### src/rtl/pixel_fifo.sv
// Synchronous pixel FIFO: registered read port, no fall-through, sticky overflow/underflow.
// Status flags decode the registered occupancy; flush clears control state in one cycle.
module pixel_fifo #(
  parameter int DATA_W   = 24,
  parameter int ADDR_W   = 4,
  parameter int AF_LEVEL = 2**ADDR_W - 2,
  parameter int AE_LEVEL = 2
) (
  input  logic              clk_100mhz,
  input  logic              rst,
  input  logic              flush,
  input  logic              wr_en,
  input  logic [DATA_W-1:0] wr_data,
  input  logic              rd_en,
  output logic [DATA_W-1:0] rd_data,
  output logic              rd_valid,
  output logic              full,
  output logic              empty,
  output logic              almost_full,
  output logic              almost_empty,
  output logic [ADDR_W:0]   level,
  output logic              overflow,
  output logic              underflow
);

  localparam int DEPTH = 2**ADDR_W;
  localparam logic [ADDR_W:0] DEPTH_L = {1'b1, {ADDR_W{1'b0}}};
  localparam logic [ADDR_W:0] AF_L    = AF_LEVEL[ADDR_W:0];
  localparam logic [ADDR_W:0] AE_L    = AE_LEVEL[ADDR_W:0];

  if (ADDR_W < 2 || DATA_W < 1 || AE_LEVEL < 1 || AE_LEVEL >= AF_LEVEL || AF_LEVEL > DEPTH)
  begin : g_bad_params
    $error("pixel_fifo: illegal parameter combination");
  end

  logic [DATA_W-1:0] mem [DEPTH];

  logic [ADDR_W-1:0] wr_ptr_q, wr_ptr_d;
  logic [ADDR_W-1:0] rd_ptr_q, rd_ptr_d;
  logic [ADDR_W:0]   level_q, level_d;
  logic [DATA_W-1:0] rd_data_q, rd_data_d;
  logic              rd_valid_q, rd_valid_d;
  logic              ovf_q, ovf_d;
  logic              unf_q, unf_d;
  logic              rd_acc, wr_acc;

  assign full         = (level_q == DEPTH_L);
  assign empty        = (level_q == '0);
  assign almost_full  = (level_q >= AF_L);
  assign almost_empty = (level_q <= AE_L);

  // A read frees a slot in the same cycle, so a full FIFO still accepts a paired write.
  assign rd_acc = rd_en & ~flush & ~empty;
  assign wr_acc = wr_en & ~flush & (~full | rd_acc);

  always_comb begin
    wr_ptr_d   = wr_ptr_q;
    rd_ptr_d   = rd_ptr_q;
    level_d    = level_q;
    rd_data_d  = rd_data_q;
    rd_valid_d = 1'b0;
    ovf_d      = ovf_q;
    unf_d      = unf_q;
    if (flush) begin
      wr_ptr_d = '0;
      rd_ptr_d = '0;
      level_d  = '0;
      ovf_d    = 1'b0;
      unf_d    = 1'b0;
    end else begin
      if (wr_acc) wr_ptr_d = wr_ptr_q + 1'b1;
      if (rd_acc) begin
        rd_ptr_d   = rd_ptr_q + 1'b1;
        rd_data_d  = mem[rd_ptr_q];
        rd_valid_d = 1'b1;
      end
      case ({wr_acc, rd_acc})
        2'b10:   level_d = level_q + 1'b1;
        2'b01:   level_d = level_q - 1'b1;
        default: level_d = level_q;
      endcase
      if (wr_en && !wr_acc) ovf_d = 1'b1;
      if (rd_en && empty)   unf_d = 1'b1;
    end
  end

  always_ff @(posedge clk_100mhz or negedge rst) begin
    if (!rst) begin
      wr_ptr_q   <= '0;
      rd_ptr_q   <= '0;
      level_q    <= '0;
      rd_data_q  <= '0;
      rd_valid_q <= 1'b0;
      ovf_q      <= 1'b0;
      unf_q      <= 1'b0;
    end else begin
      wr_ptr_q   <= wr_ptr_d;
      rd_ptr_q   <= rd_ptr_d;
      level_q    <= level_d;
      rd_data_q  <= rd_data_d;
      rd_valid_q <= rd_valid_d;
      ovf_q      <= ovf_d;
      unf_q      <= unf_d;
    end
  end

  // Storage is left unreset so it maps onto RAM.
  always_ff @(posedge clk_100mhz) begin
    if (wr_acc) mem[wr_ptr_q] <= wr_data;
  end

  assign rd_data   = rd_data_q;
  assign rd_valid  = rd_valid_q;
  assign level     = level_q;
  assign overflow  = ovf_q;
  assign underflow = unf_q;

endmodule

### config.mk
export PLATFORM = ihp-sg13g2
export DESIGN_NAME = pixel_fifo
export DESIGN_NICKNAME = d
export VERILOG_FILES = /design/src/rtl/pixel_fifo.sv
export SDC_FILE = /design/constraint.sdc
export NUM_CORES = 1
export LEC_CHECK = 0
export BUFFER_PORTS_ARGS = -buffer_cell sg13g2_buf_4
export CORE_ASPECT_RATIO = 0.6
export CORE_MARGIN = 35
export CORE_UTILIZATION = 55
export DETAILED_ROUTE_END_ITERATION = 8
export PLACE_DENSITY_LB_ADDON = 0.1
export SLEW_MARGIN = 0
export SYNTH_ARGS = -nofsm -noshare
export SYNTH_HDL_FRONTEND = slang
export SYNTH_SLANG_ARGS = --single-unit
### constraint.sdc
create_clock -name clk_100mhz -period 3.2 [get_ports clk_100mhz]
set_input_delay 0.48 -clock clk_100mhz [delete_from_list [all_inputs] [get_ports clk_100mhz]]
set_output_delay 0.48 -clock clk_100mhz [all_outputs]
set_load 0.01 [all_outputs]
* Yosys cells after proc, flatten, opt, wreduce, memory -nomap -nowiden
Memories as Yosys holds them, arrays and structs flattened. A register that Yosys moved wholly into a read port is not among the register bits. Index checks and enable logic that the tools add are counted.
Cells by class: $add $sub $neg 4, multiplexer cells 14, shift-type cells 0, multiply operators 0, bitwise operators 8, equal/unequal tests 3, reductions and logical operators 11, magnitude comparators 2, div/mod/pow operators 0
Operator list (number):
- $mux 4 | 4
- $pmux 5 s2 | 1
- $add 4x1->4 const B | 2
- $mux 1 | 8
- $reduce_bool 2->1 | 4
- $add 5x1->5 const B | 1
- $eq 5x5->1 const B | 1
- $ge 5x4->1 const B | 1
- $le 5x2->1 const B | 1
- $logic_not 5->1 | 1
- $mux 5 | 1
- $sub 5x1->5 const B | 1
- $and 1x1->1 | 4
- $not 1->1 | 3
- $reduce_bool 3->1 | 1
- $eq 2x1->1 const B | 1
- $eq 2x2->1 const B | 1
- $logic_and 1x1->1 | 2
- $logic_not 1->1 | 2
- $reduce_and 2->1 | 1
- $or 1x1->1 | 1
Word-level totals: bits in read-only memories 0, bits in writable memories 384, latch bits 0, bits in registers 16, bits of input ports 29, memories kept 1
Memories:
- mem | depth 16, bits a word 24, rd ports 1, clocked after memory_dff 1, wr ports 1, line 36 | logic [DATA_W-1:0] mem [DEPTH];

* Longest topological paths before layout
Gate-level depths: netlist of the first run.
depth in word-level cells 9, mapped depth 10

* Least setup slack after synthesis of the first run
No wires, ideal clock.
path kind input to register, start point input port rd_en, end point memory mem[13][10], library setup time 0.122 ns, path buffers 5, setup slack 1.639 ns, arrival 1.439 ns, cell stages on the path 9, path through buf_2 -> nand3b_1 -> buf_4 -> and4_2 -> buf_8 -> and3_2 -> buf_16 -> buf_16 -> mux2_1
Between the ends: cells in the longest elaborated chain, start to end 6
RTL lines:
- from (decl) | line 14 | input logic rd_en,
- $and 1x1->1 (2 in a row) | line 53 | assign rd_acc = rd_en & ~flush & ~empty;
- $or 1x1->1 | line 54 | assign wr_acc = wr_en & ~flush & (~full | rd_acc);
- $and 1x1->1 | line 54
- $mux 1 | line 109 | if (wr_acc) mem[wr_ptr_q] <= wr_data;
- $mux 1 (implied by the code) | line 109
- to (decl) | line 36
No other way between the ends.

* Final worst setup path of the first run
start point register level_q[3] (netlist: level[3]), end point memory mem[15][5]
Between the ends: cells in the longest elaborated chain, start to end 7
RTL lines:
- from (decl) | line 40 | logic [ADDR_W:0] level_q, level_d;
- from (signal assigned) | line 99 | level_q <= level_d;
- $logic_not 5->1 | line 48 | assign empty = (level_q == '0);
- $not 1->1 | line 53
- $and 1x1->1 | line 53
- $or 1x1->1 (*) | line 54
- $and 1x1->1 (*) | line 54
- $mux 1 (*) | line 109
- $mux 1 (implied by the code) (*) | line 109
Mark *: on every way between the ends. The rest lies on a longest branch, timed or not.

==> results of run 1 <==
==> metal layers <==
metal | wire length (um) | share of wire [%] | track usage, %
Metal2 | 29100 | 48 | 15.2
Metal3 | 31300 | 51 | 13.9
Metal4 | 348 | 0.57 | 0
Metal5 | 0 | 0 | 0
==> power by group <==
| group | switching [W] | internal [W] |
|---|---|---|
| Combinational | 0.000664 | 0.00105 |
| Clock | 0.00153 | 0.00295 |
| Sequential | 0.000238 | 0.00803 |
==> sequential cells by signal, summed over array words and instances, names as in the netlist <==
register / cells
overflow: 1
level: 5
wr_ptr_q: 4
rd_data: 24
rd_ptr_q: 4
mem: 384
rd_valid: 1
underflow: 1
==> metrics by stage <==
stage | std cells | hold slack [ps] | area (sq um)
2_1_floorplan | 1594 | 287 | 39000
3_3_place_gp | 1669 | 274 | 38700
3_5_place_dp | 1669 | 283 | 38700
4_1_cts | 1734 | 293 | 41700
5_1_grt | 1734 | 312 | 41700
6_report | 1734 | 290 | 41700
==> Yosys cell counts <==
library cell	n	area, sq um
a21oi_1	5	45.4
a221oi_1	2	29.0
a22oi_1	2	21.7
and2_1	4	36.3
and3_1	1	12.7
and3_2	3	38.1
and4_2	1	16.3
buf_1	75	544
buf_16	18	816
buf_2	12	109
buf_4	10	145
buf_8	34	802
dfrbpq_1	424	20800
inv_1	6	32.7
mux2_1	404	7330
mux2_2	6	120
mux4_1	120	4570
nand2_1	17	123
nand2b_1	8	72.6
nand3_1	5	45.4
nand3b_1	2	25.4
nand4_1	4	43.5
nor2_1	20	145
nor2b_1	5	45.4
nor3_1	5	45.4
nor4_1	5	54.4
nor4_2	1	21.8
o21ai_1	3	27.2
tiehi	1	7.26
xnor2_1	3	43.5
xor2_1	5	72.6
==> final cells by class <==
type,instances,area (sq um)
Tie cell,384,2790
Fill cell,2692,22200
Multi-Input combinational cell,631,13000
Timing Repair Buffer,224,2130
Inverter,6,32.7
Sequential cell,424,20800
Clock buffer,65,2950
==> how the worst min path moves through the flow <==
stage               slack, ps  startpoint        to
finish                    290    overflow  overflow
global route              310    overflow  overflow
CTS                       290    overflow  overflow
detailed placement        280    overflow  overflow
global placement          270    overflow  overflow
floorplan                 290    overflow  overflow
==> logic make-up after synthesis <==
group / share of synthesized area (%)
multiplexers: 33.2
AND/OR/NAND/NOR: 2.00
flip-flops: 57.4
other: 0.0200
AO/OA/AOI/OAI: 0.340
buffers and inverters: 6.76
XOR/XNOR: 0.321
==> worst reg2reg max path, delay by kind of cell, from the launching register on <==
family                 cells  stage delay, ps
DFF                        1             260
and+or+nand+nor            4            1290
buffers and inverters      1             350
muxes                      1             200
==> placed cells by master (no fill, tap or decap) <==
cell and count:
tiehi 384, inv_1 6, dfrbpq_1 424, nand2b_1 8, buf_2 13, and2_1 4, nand3_1 5, nor2_1 20
mux4_1 120, o21ai_1 3, mux2_1 404, buf_1 145, buf_16 65, buf_4 66, a21oi_1 5, xnor2_1 3
nor3_1 5, nor4_2 1, nand4_1 4, and3_1 1, and4_2 1, and3_2 3, nor2b_1 5, a22oi_1 2
nand2_1 17, nor4_1 5, a221oi_1 2, xor2_1 5, mux2_2 6, nand3b_1 2
==> impl_metrics.yaml, run 1 <==
run_status:
  outcome: "complete, no violations"
power_and_ir_drop:
  p_leak_nw: 1710
  power.density_mw_per_mm2: 347
  ir_drop_v: 0.00997
  total_power_w: 0.0145
critical_path:
  worst-path-max-fanout: 8
  cp.arrival_ps: 2390
  critical_path_buf_inv_count: 1
  cp.required_ps: 3360
  startpoint: "level[3]"
  slowest_stage: "nor3_1"
  max_stage_delay_ps: 730
  crit_cells: 6
  critPathTopFamily: "simple AND/OR/NAND/NOR gates"
  critPathKind: "flip-flop to flip-flop"
  r2r_cells: 6
  cp-end-kind: "flip-flop"
  r2r_start: "level[3]"
  crit_chain: "nor4_2 > nand3b_1 > nand4_1 > nor3_1 > buf_2 > mux2_1"
  cp-endpoint: "mem[15][5]"
  cp-start-kind: "flip-flop"
  r2r-end: "mem[15][5]"
  reg2reg_slack_ps: 970
final_layout:
  layout-drive-gt1-share_pct: 8.94
  fin_util_pct: 65.2
  syn_to_final_growth_pct: 15.0
  antenna-diode-count: 0
  layout.nets: 1762
clock_network:
  clk_latency_ps: 290
  cts_setup_buffers: 0
  clk_pin_slew_ps: 20
  ctsResizeCount: 0
  htreeDepth: 3
  hold_buffers: 0
  clock-sinks: 424
  cts_root_buf: "buf_16"
  clk_path_buf_depth: 3
  cts_tree: "built"
  numCtsBuffers: 62
floorplanning:
  die-width_um: 401
  io_pins: 65
  rows: 51
  die_area_sq_mm: 0.108
  die_height_um: 269
  tap_cells: 0
  initial_core_util_pct: 56.7
  core_area_sq_mm: 0.0638
sta:
  drv_fanout: 0
  skew_ps: 7.58
  maxSlewViolCount: 0
  worstMarginPinSlew_ps: 831
  fin_crit_sh_pct: 69.7
  tns_ps: 0
  slew-limit-headroom_pct: 66.8
  finalSetupViolCount: 0
  hold_viol: 0
  layout_setup_ws_ps: 971
  period_needed_ps: 2230
  clock.fmax_mhz: 449
  rsz0062_at_grt: "no"
flow_run:
  cap_viol_max_count: 0
placement:
  routabilityCongestion: 0.478
  dp_hpwl_mm: 45.5
  pre_cts_ws_ps: 712
  io_buffer_count: 64
detailed_routing:
  drt_first_pass_iters: 4
  vias_per_cell: 6.06
  first_iter_violations: 332
  wl_per_cell_um: 35.0
  finalWirelength_mm: 60.7
  vias: 10500
  drc: 0
  postRouteAntennaNets: 0
global_routing:
  grt_pass1_vias: 12100
  grt-ovfl-total: 0
  grt_max_degree: 9
  grt_usage_pct: 7.27
  grt_pass1_wl_mm: 91.7
  antenna_found_initial: 0
min_path:
  whs_path_depth: 2
  min_path_type: "flip-flop to flip-flop"
yosys:
  syn_avg_cell_area_sq_um: 29.9
  netlist_area_sq_mm: 0.0362
  ys_ff_latch: 424
  yosysWarnings: 1
  yosysSeqAreaShare_pct: 57.4
  synth_cell_types: 31
  synth_cells: 1211
Power figures use the tool's default switching activity.
==> run 2: changes to the inputs <==
--- a/config.mk
+++ b/config.mk
@@ -5,6 +5,7 @@
 export SDC_FILE = /design/constraint.sdc
 export NUM_CORES = 1
 export LEC_CHECK = 0
+export ABC_AREA = 1
 export BUFFER_PORTS_ARGS = -buffer_cell sg13g2_buf_4
 export CORE_ASPECT_RATIO = 0.6
 export CORE_MARGIN = 35
==> constraint.sdc (replaced) <==
create_clock -name clk_100mhz -period 2.22 [get_ports clk_100mhz]
set_input_delay 0.333 -clock clk_100mhz [delete_from_list [all_inputs] [get_ports clk_100mhz]]
set_output_delay 0.333 -clock clk_100mhz [all_outputs]
set_load 0.01 [all_outputs]
==> run 2 against run 1 <==
  * Worst setup slack worse by 600 ps
  * Cell area up 3.2%
  * Via count up 57%
  * Clock skew about the same
  * Hold slack worse by 53 ps
  * Sequential power up 42%
  * Wire length up 34%
  * Clock-buffer cell count unchanged
  * Total power up 48%
  * Synthesized cell count up 82%
  * Critical path depth up 4
  * Highest routed layer is now Metal5
==> impl_metrics.yaml, run 2 <==
sta:
  drv_fanout: 0
  skew_ps: 7.15
  tns_ps: 0
  maxSlewViolCount: 0
  rsz0062_at_grt: "no"
  worstMarginPinSlew_ps: 332
  slew-limit-headroom_pct: 86.7
  hold_viol: 0
  clock.fmax_mhz: 541
  period_needed_ps: 1850
  finalSetupViolCount: 0
  fin_crit_sh_pct: 83.2
detailed_routing:
  finalWirelength_mm: 81.3
  postRouteAntennaNets: 0
  wl_per_cell_um: 28.8
  drc: 0
  drt_first_pass_iters: 5
  vias_per_cell: 5.86
  vias: 16500
  first_iter_violations: 794
clock_network:
  htreeDepth: 3
  clk_path_buf_depth: 3
  ctsResizeCount: 0
  cts_setup_buffers: 0
  clk_latency_ps: 290
  cts_root_buf: "buf_16"
  clock-sinks: 424
  clk_pin_slew_ps: 30
  numCtsBuffers: 62
  cts_tree: "built"
  hold_buffers: 0
global_routing:
  grt_max_degree: 9
  antenna_found_initial: 0
  grt-ovfl-total: 0
  grt_pass1_wl_mm: 123
  grt_usage_pct: 9.67
  grt_pass1_vias: 16900
yosys:
  synth_common_cells: "o21ai_1 (525), nand2_1 (428), dfrbpq_1 (424), nor2_1 (148), inv_1 (122)"
  synth_cell_types: 29
  synth_cells: 2199
  yosysMostFrequentCell: "o21ai_1"
  ys.flop_type: "dfrbpq_1"
  synth_area_leader_cell: "dfrbpq_1"
  yosysWarnings: 1
  netlist.area_leader.share_pct: 57.3
  ys_ff_latch: 424
  netlist_area_sq_mm: 0.0363
  yosysSeqAreaShare_pct: 57.3
  syn_avg_cell_area_sq_um: 16.5
  synth.area.top_cells: "dfrbpq_1 (57%), o21ai_1 (13%), nand2_1 (8.6%)"
final_layout:
  final_common_cell: "o21ai_1"
  antenna-diode-count: 0
  final_cell_mix: "o21ai_1 (525), nand2_1 (428), dfrbpq_1 (424)"
  fin_util_pct: 67.3
  layout.nets: 2847
  fin_cells: 2819
  area.sequential_sq_mm: 0.0208
  largest_reg_flops: 384
  multi_input_area_sq_mm: 0.0125
  regMostFlops: "mem"
  nFillCells: 3129
  syn_to_final_growth_pct: 18.5
  layout-drive-gt1-share_pct: 7.38
placement:
  dp_hpwl_mm: 62.6
  io_buffer_count: 64
  dp_cells: 2754
  routabilityCongestion: 0.488
power_and_ir_drop:
  p_leak_nw: 1550
  power_switching_w: 0.00463
  p_seq_share_pct: 54.4
  p_sw_share_pct: 21.6
  power_frac_comb_pct: 15.2
  clkPwrFrac_pct: 30.4
  power.density_mw_per_mm2: 499
  ir_drop_v: 0.0229
  p_int_w: 0.0168
floorplanning:
  die-width_um: 401
  io_pins: 65
  core_area_sq_mm: 0.0638
  rows: 51
  die_height_um: 269
  die_area_sq_mm: 0.108
  initial_core_util_pct: 56.8
  tap_cells: 0
critical_path:
  worst-path-max-fanout: 8
  cp.arrival_ps: 2010
  critPathKind: "flip-flop to flip-flop"
  cp-start-kind: "flip-flop"
  cp-end-kind: "flip-flop"
  cp.required_ps: 2380
min_path:
  min_path_type: "input port to flip-flop"
flow_run:
  cap_viol_max_count: 0
run_status:
  outcome: "complete, no violations"
## run 2: kinds of logic after synthesis
group	after synthesis	synth area share, %
xor gates and xnor gates	1	0.0400
and+or+nand+nor	843	18.7
other	1	0.0200
DFF	424	57.3
buffers and inverters	313	8.33
AOI/OAI and AO/OA	617	15.6
## run 2: cell type report
type,instances,share of cell area [%]
flip-flops and latches,424,48.3
repair buffers,359,7.71
multi-input cells,1461,29.0
inverters,126,1.63
tie cells,384,6.49
clock buffers,65,6.86
## run 2: power groups by stage
| stage | sequential [W] | clock [W] | combinational [W] |
|---|---|---|---|
| 2_1_floorplan | 0.0117 | 0 | 0.00194 |
| 3_3_place_gp | 0.0117 | 0 | 0.00316 |
| 3_5_place_dp | 0.0117 | 0 | 0.00321 |
| 4_1_cts | 0.0117 | 0.00651 | 0.00323 |
| 5_1_grt | 0.0117 | 0.00678 | 0.00362 |
| 6_report | 0.0117 | 0.00652 | 0.00325 |
## run 2: path summary, 6_finish.rpt
| check | from | end | slack, ps | cells past startpoint |
|---|---|---|---|---|
| max | rd_ptr_q[0] | rd_data[22] | 370 | 10 |
| min | wr_en | overflow | 240 | 3 |
| max reg2reg | rd_ptr_q[0] | rd_data[22] | 370 | 10 |
| min reg2reg | underflow | underflow | 280 | 2 |
| max in group asynchronous | rst | rd_ptr_q[1] | 1410 | 3 |
| min in group asynchronous | rst | rd_data[1] | 310 | 1 |
## run 2: worst max-delay path, stage by stage (launching register included)
cell and delay (ps):
dfrbpq_1 250, buf_2 180, nor2_1 270, inv_2 230
buf_1 150, buf_4 120, buf_1 100, o21ai_1 90
nor4_1 50, nor3_1 170, o21ai_1 110
## run 2: per-stage QoR
| stage | hold slack [ps] | worst slack (ps) | total power, W | instance area [sq um] |
|---|---|---|---|---|
| detailed placement | 279 | 390 | 0.0149 | 40000 |
| floorplan | 265 | 909 | 0.0136 | 39000 |
| CTS | 180 | 369 | 0.0214 | 43000 |
| global route | 186 | 216 | 0.0221 | 43000 |
| finish | 237 | 373 | 0.0214 | 43000 |
| global placement | 274 | 394 | 0.0149 | 40000 |
## run 2: per-layer routing
layer	part of all wire (%)	wire length, um	GRT usage [%]	vias to the layer above
Metal5	0.032	26	0	-
Metal4	3.0	2480	0.0423	4
Metal3	51	41700	18.1	369
Metal2	46	37100	20.6	7649
Metal1	-	-	-	8491
==> run 3: changes to the inputs <==
==> constraint.sdc (replaced) <==
create_clock -name clk_100mhz -period 1.63 [get_ports clk_100mhz]
set_input_delay 0.2445 -clock clk_100mhz [delete_from_list [all_inputs] [get_ports clk_100mhz]]
set_output_delay 0.2445 -clock clk_100mhz [all_outputs]
set_load 0.01 [all_outputs]
==> run 3 against run 2 <==
  * Non-clock buffer count rose by 65
  * Fmax grew 25%
  * Hold slack worse by 79 ps
  * Global-route usage increased by 0.12 points
  * Sequential power rose by 36%
  * Critical path type unchanged
  * Critical endpoint unchanged
==> impl_metrics.yaml, run 3 (synthesis gave the netlist of run 2 again) <==
run_status:
  outcome: "complete, no violations"
clock_network:
  cts_root_buf: "buf_16"
  clk_pin_slew_ps: 30
  clk_path_buf_depth: 3
  numCtsBuffers: 62
  cts_tree: "built"
  htreeDepth: 3
  clk_latency_ps: 290
  clock-sinks: 424
power_and_ir_drop:
  p_seq_share_pct: 54.0
  power.density_mw_per_mm2: 666
  clkPwrFrac_pct: 30.2
  p_leak_nw: 1500
  p_sw_share_pct: 21.7
  power_frac_comb_pct: 15.7
  p_int_w: 0.0230
  power_switching_w: 0.00637
  ir_drop_v: 0.0165
detailed_routing:
  routed-wl-metal3_mm: 42.4
  finalWirelength_mm: 82.7
  first_iter_violations: 829
  vias: 16800
  drc: 0
  postRouteAntennaNets: 0
  metal4_length_mm: 2.21
  vias_per_cell: 5.83
  wl_per_cell_um: 28.7
  wl_metal2_mm: 38.0
  drt_first_pass_iters: 5
critical_path:
  r2r_start: "rd_ptr_q[0]"
  r2r-end: "rd_data[22]"
  max_stage_delay_ps: 250
  crit_chain: "inv_2 > nor2_2 > inv_2 > buf_2 > buf_2 > buf_1 > nor2_1 > nor4_1 > nor3_1 > o21ai_1"
  r2r_cells: 10
  cp-end-kind: "flip-flop"
  cp-start-kind: "flip-flop"
  cp.arrival_ps: 1630
  cp.required_ps: 1790
  slowest_stage: "dfrbpq_1"
  critPathKind: "flip-flop to flip-flop"
  worst-path-max-fanout: 8
  reg2reg_slack_ps: 150
final_layout:
  area.sequential_sq_mm: 0.0208
  final_common_cell: "o21ai_1"
  layout.nets: 2912
  nFillCells: 3048
  regMostFlops: "mem"
  multi_input_area_sq_mm: 0.0125
  largest_reg_flops: 384
  fin_util_pct: 69.2
  syn_to_final_growth_pct: 21.8
  antenna-diode-count: 0
  layout-drive-gt1-share_pct: 10.6
  final_cell_mix: "o21ai_1 (525), nand2_1 (428), dfrbpq_1 (422)"
global_routing:
  grt_usage_pct: 9.79
  grt_pass1_vias: 17200
  grt-ovfl-total: 0
  grt_max_degree: 9
  grt_pass1_wl_mm: 124
  antenna_found_initial: 0
sta:
  fin_crit_sh_pct: 90.6
  finalSetupViolCount: 0
  clock.fmax_mhz: 677
  hold_viol: 0
  tns_ps: 0
  period_needed_ps: 1480
  worstMarginPinSlew_ps: 334
  slew-limit-headroom_pct: 86.7
  maxSlewViolCount: 0
  rsz0062_at_grt: "yes"
  drv_fanout: 0
  skew_ps: 5.72
floorplanning:
  initial_core_util_pct: 56.8
  io_pins: 65
  die_area_sq_mm: 0.108
  rows: 51
  tap_cells: 0
  die_height_um: 269
  die-width_um: 401
  core_area_sq_mm: 0.0638
placement:
  io_buffer_count: 64
  routabilityCongestion: 0.485
  dp_hpwl_mm: 63.9
min_path:
  min-delay-start: "wr_en"
  min_path_type: "input port to flip-flop"
  whs_path_depth: 3
  min_to: "overflow"
flow_run:
  cap_viol_max_count: 0
==> run 3: power by group through the flow <==
stage	Clock, W	Combinational [W]	Sequential [W]
floorplan	0	0.00265	0.0159
global placement	0	0.00442	0.0160
detailed placement	0	0.00452	0.0160
CTS	0.00890	0.00456	0.0159
global route	0.00923	0.00512	0.0160
finish	0.00889	0.00463	0.0159
==> run 3: how the worst max path moves through the flow <==
stage,startpoint,to,depth (start not counted)
finish,rd_ptr_q[0],rd_data[22],10
floorplan,level[3],mem[7][14],14
detailed placement,flush,level[4],9
CTS,level[3],rd_data[0],9
global placement,flush,rd_data[0],8
global route,level[4],level[2],10
==> run 3: layout make-up <==
| type | count | area share (%) |
|---|---|---|
| tie cells | 384 | 6.31 |
| clock buffers | 65 | 6.68 |
| multi-input cells | 1461 | 28.3 |
| repair buffers | 424 | 10.1 |
| inverters | 126 | 1.60 |
| flip-flops and latches | 424 | 47.0 |
==> run 3: layer usage <==
metal / global-route usage [%] / vias up / part of all wire, %
Metal4: 0.0885 / 10 / 2.7
Metal3: 18.6 / 396 / 51
Metal5: 0 / - / 0.19
Metal2: 20.6 / 7780 / 46
Metal1: - / 8620 / -
==> run 3: worst max-delay path: cells and delay by family (launching register included) <==
kind,cells,cell delay [ps]
buffers and inverters,5,590
and+or+nand+nor,4,410
DFF,1,250
AOI/OAI and AO/OA,1,100
==> run 3: repair_timing <==
action / in CTS / in global routing
setup buffers: 0 / 15
endpoints found under the hold margin: 0 / 0
endpoints found under the setup margin: 0 / 99
resized for setup: 0 / 16
hold buffers: 0 / 0
==> run 3: per-stage QoR <==
stage	setup WS [ps]	power, W	hold WS (ps)	cells	area [sq um]
final	153	0.0294	158	2884	44200
after global routing	-0.959	0.0303	123	2884	44200
after CTS	49.5	0.0294	96.8	2869	44000
after detailed placement	64.9	0.0205	281	2804	41000
after global placement	93.0	0.0204	275	2801	41000
after floorplan	368	0.0185	265	2582	39000
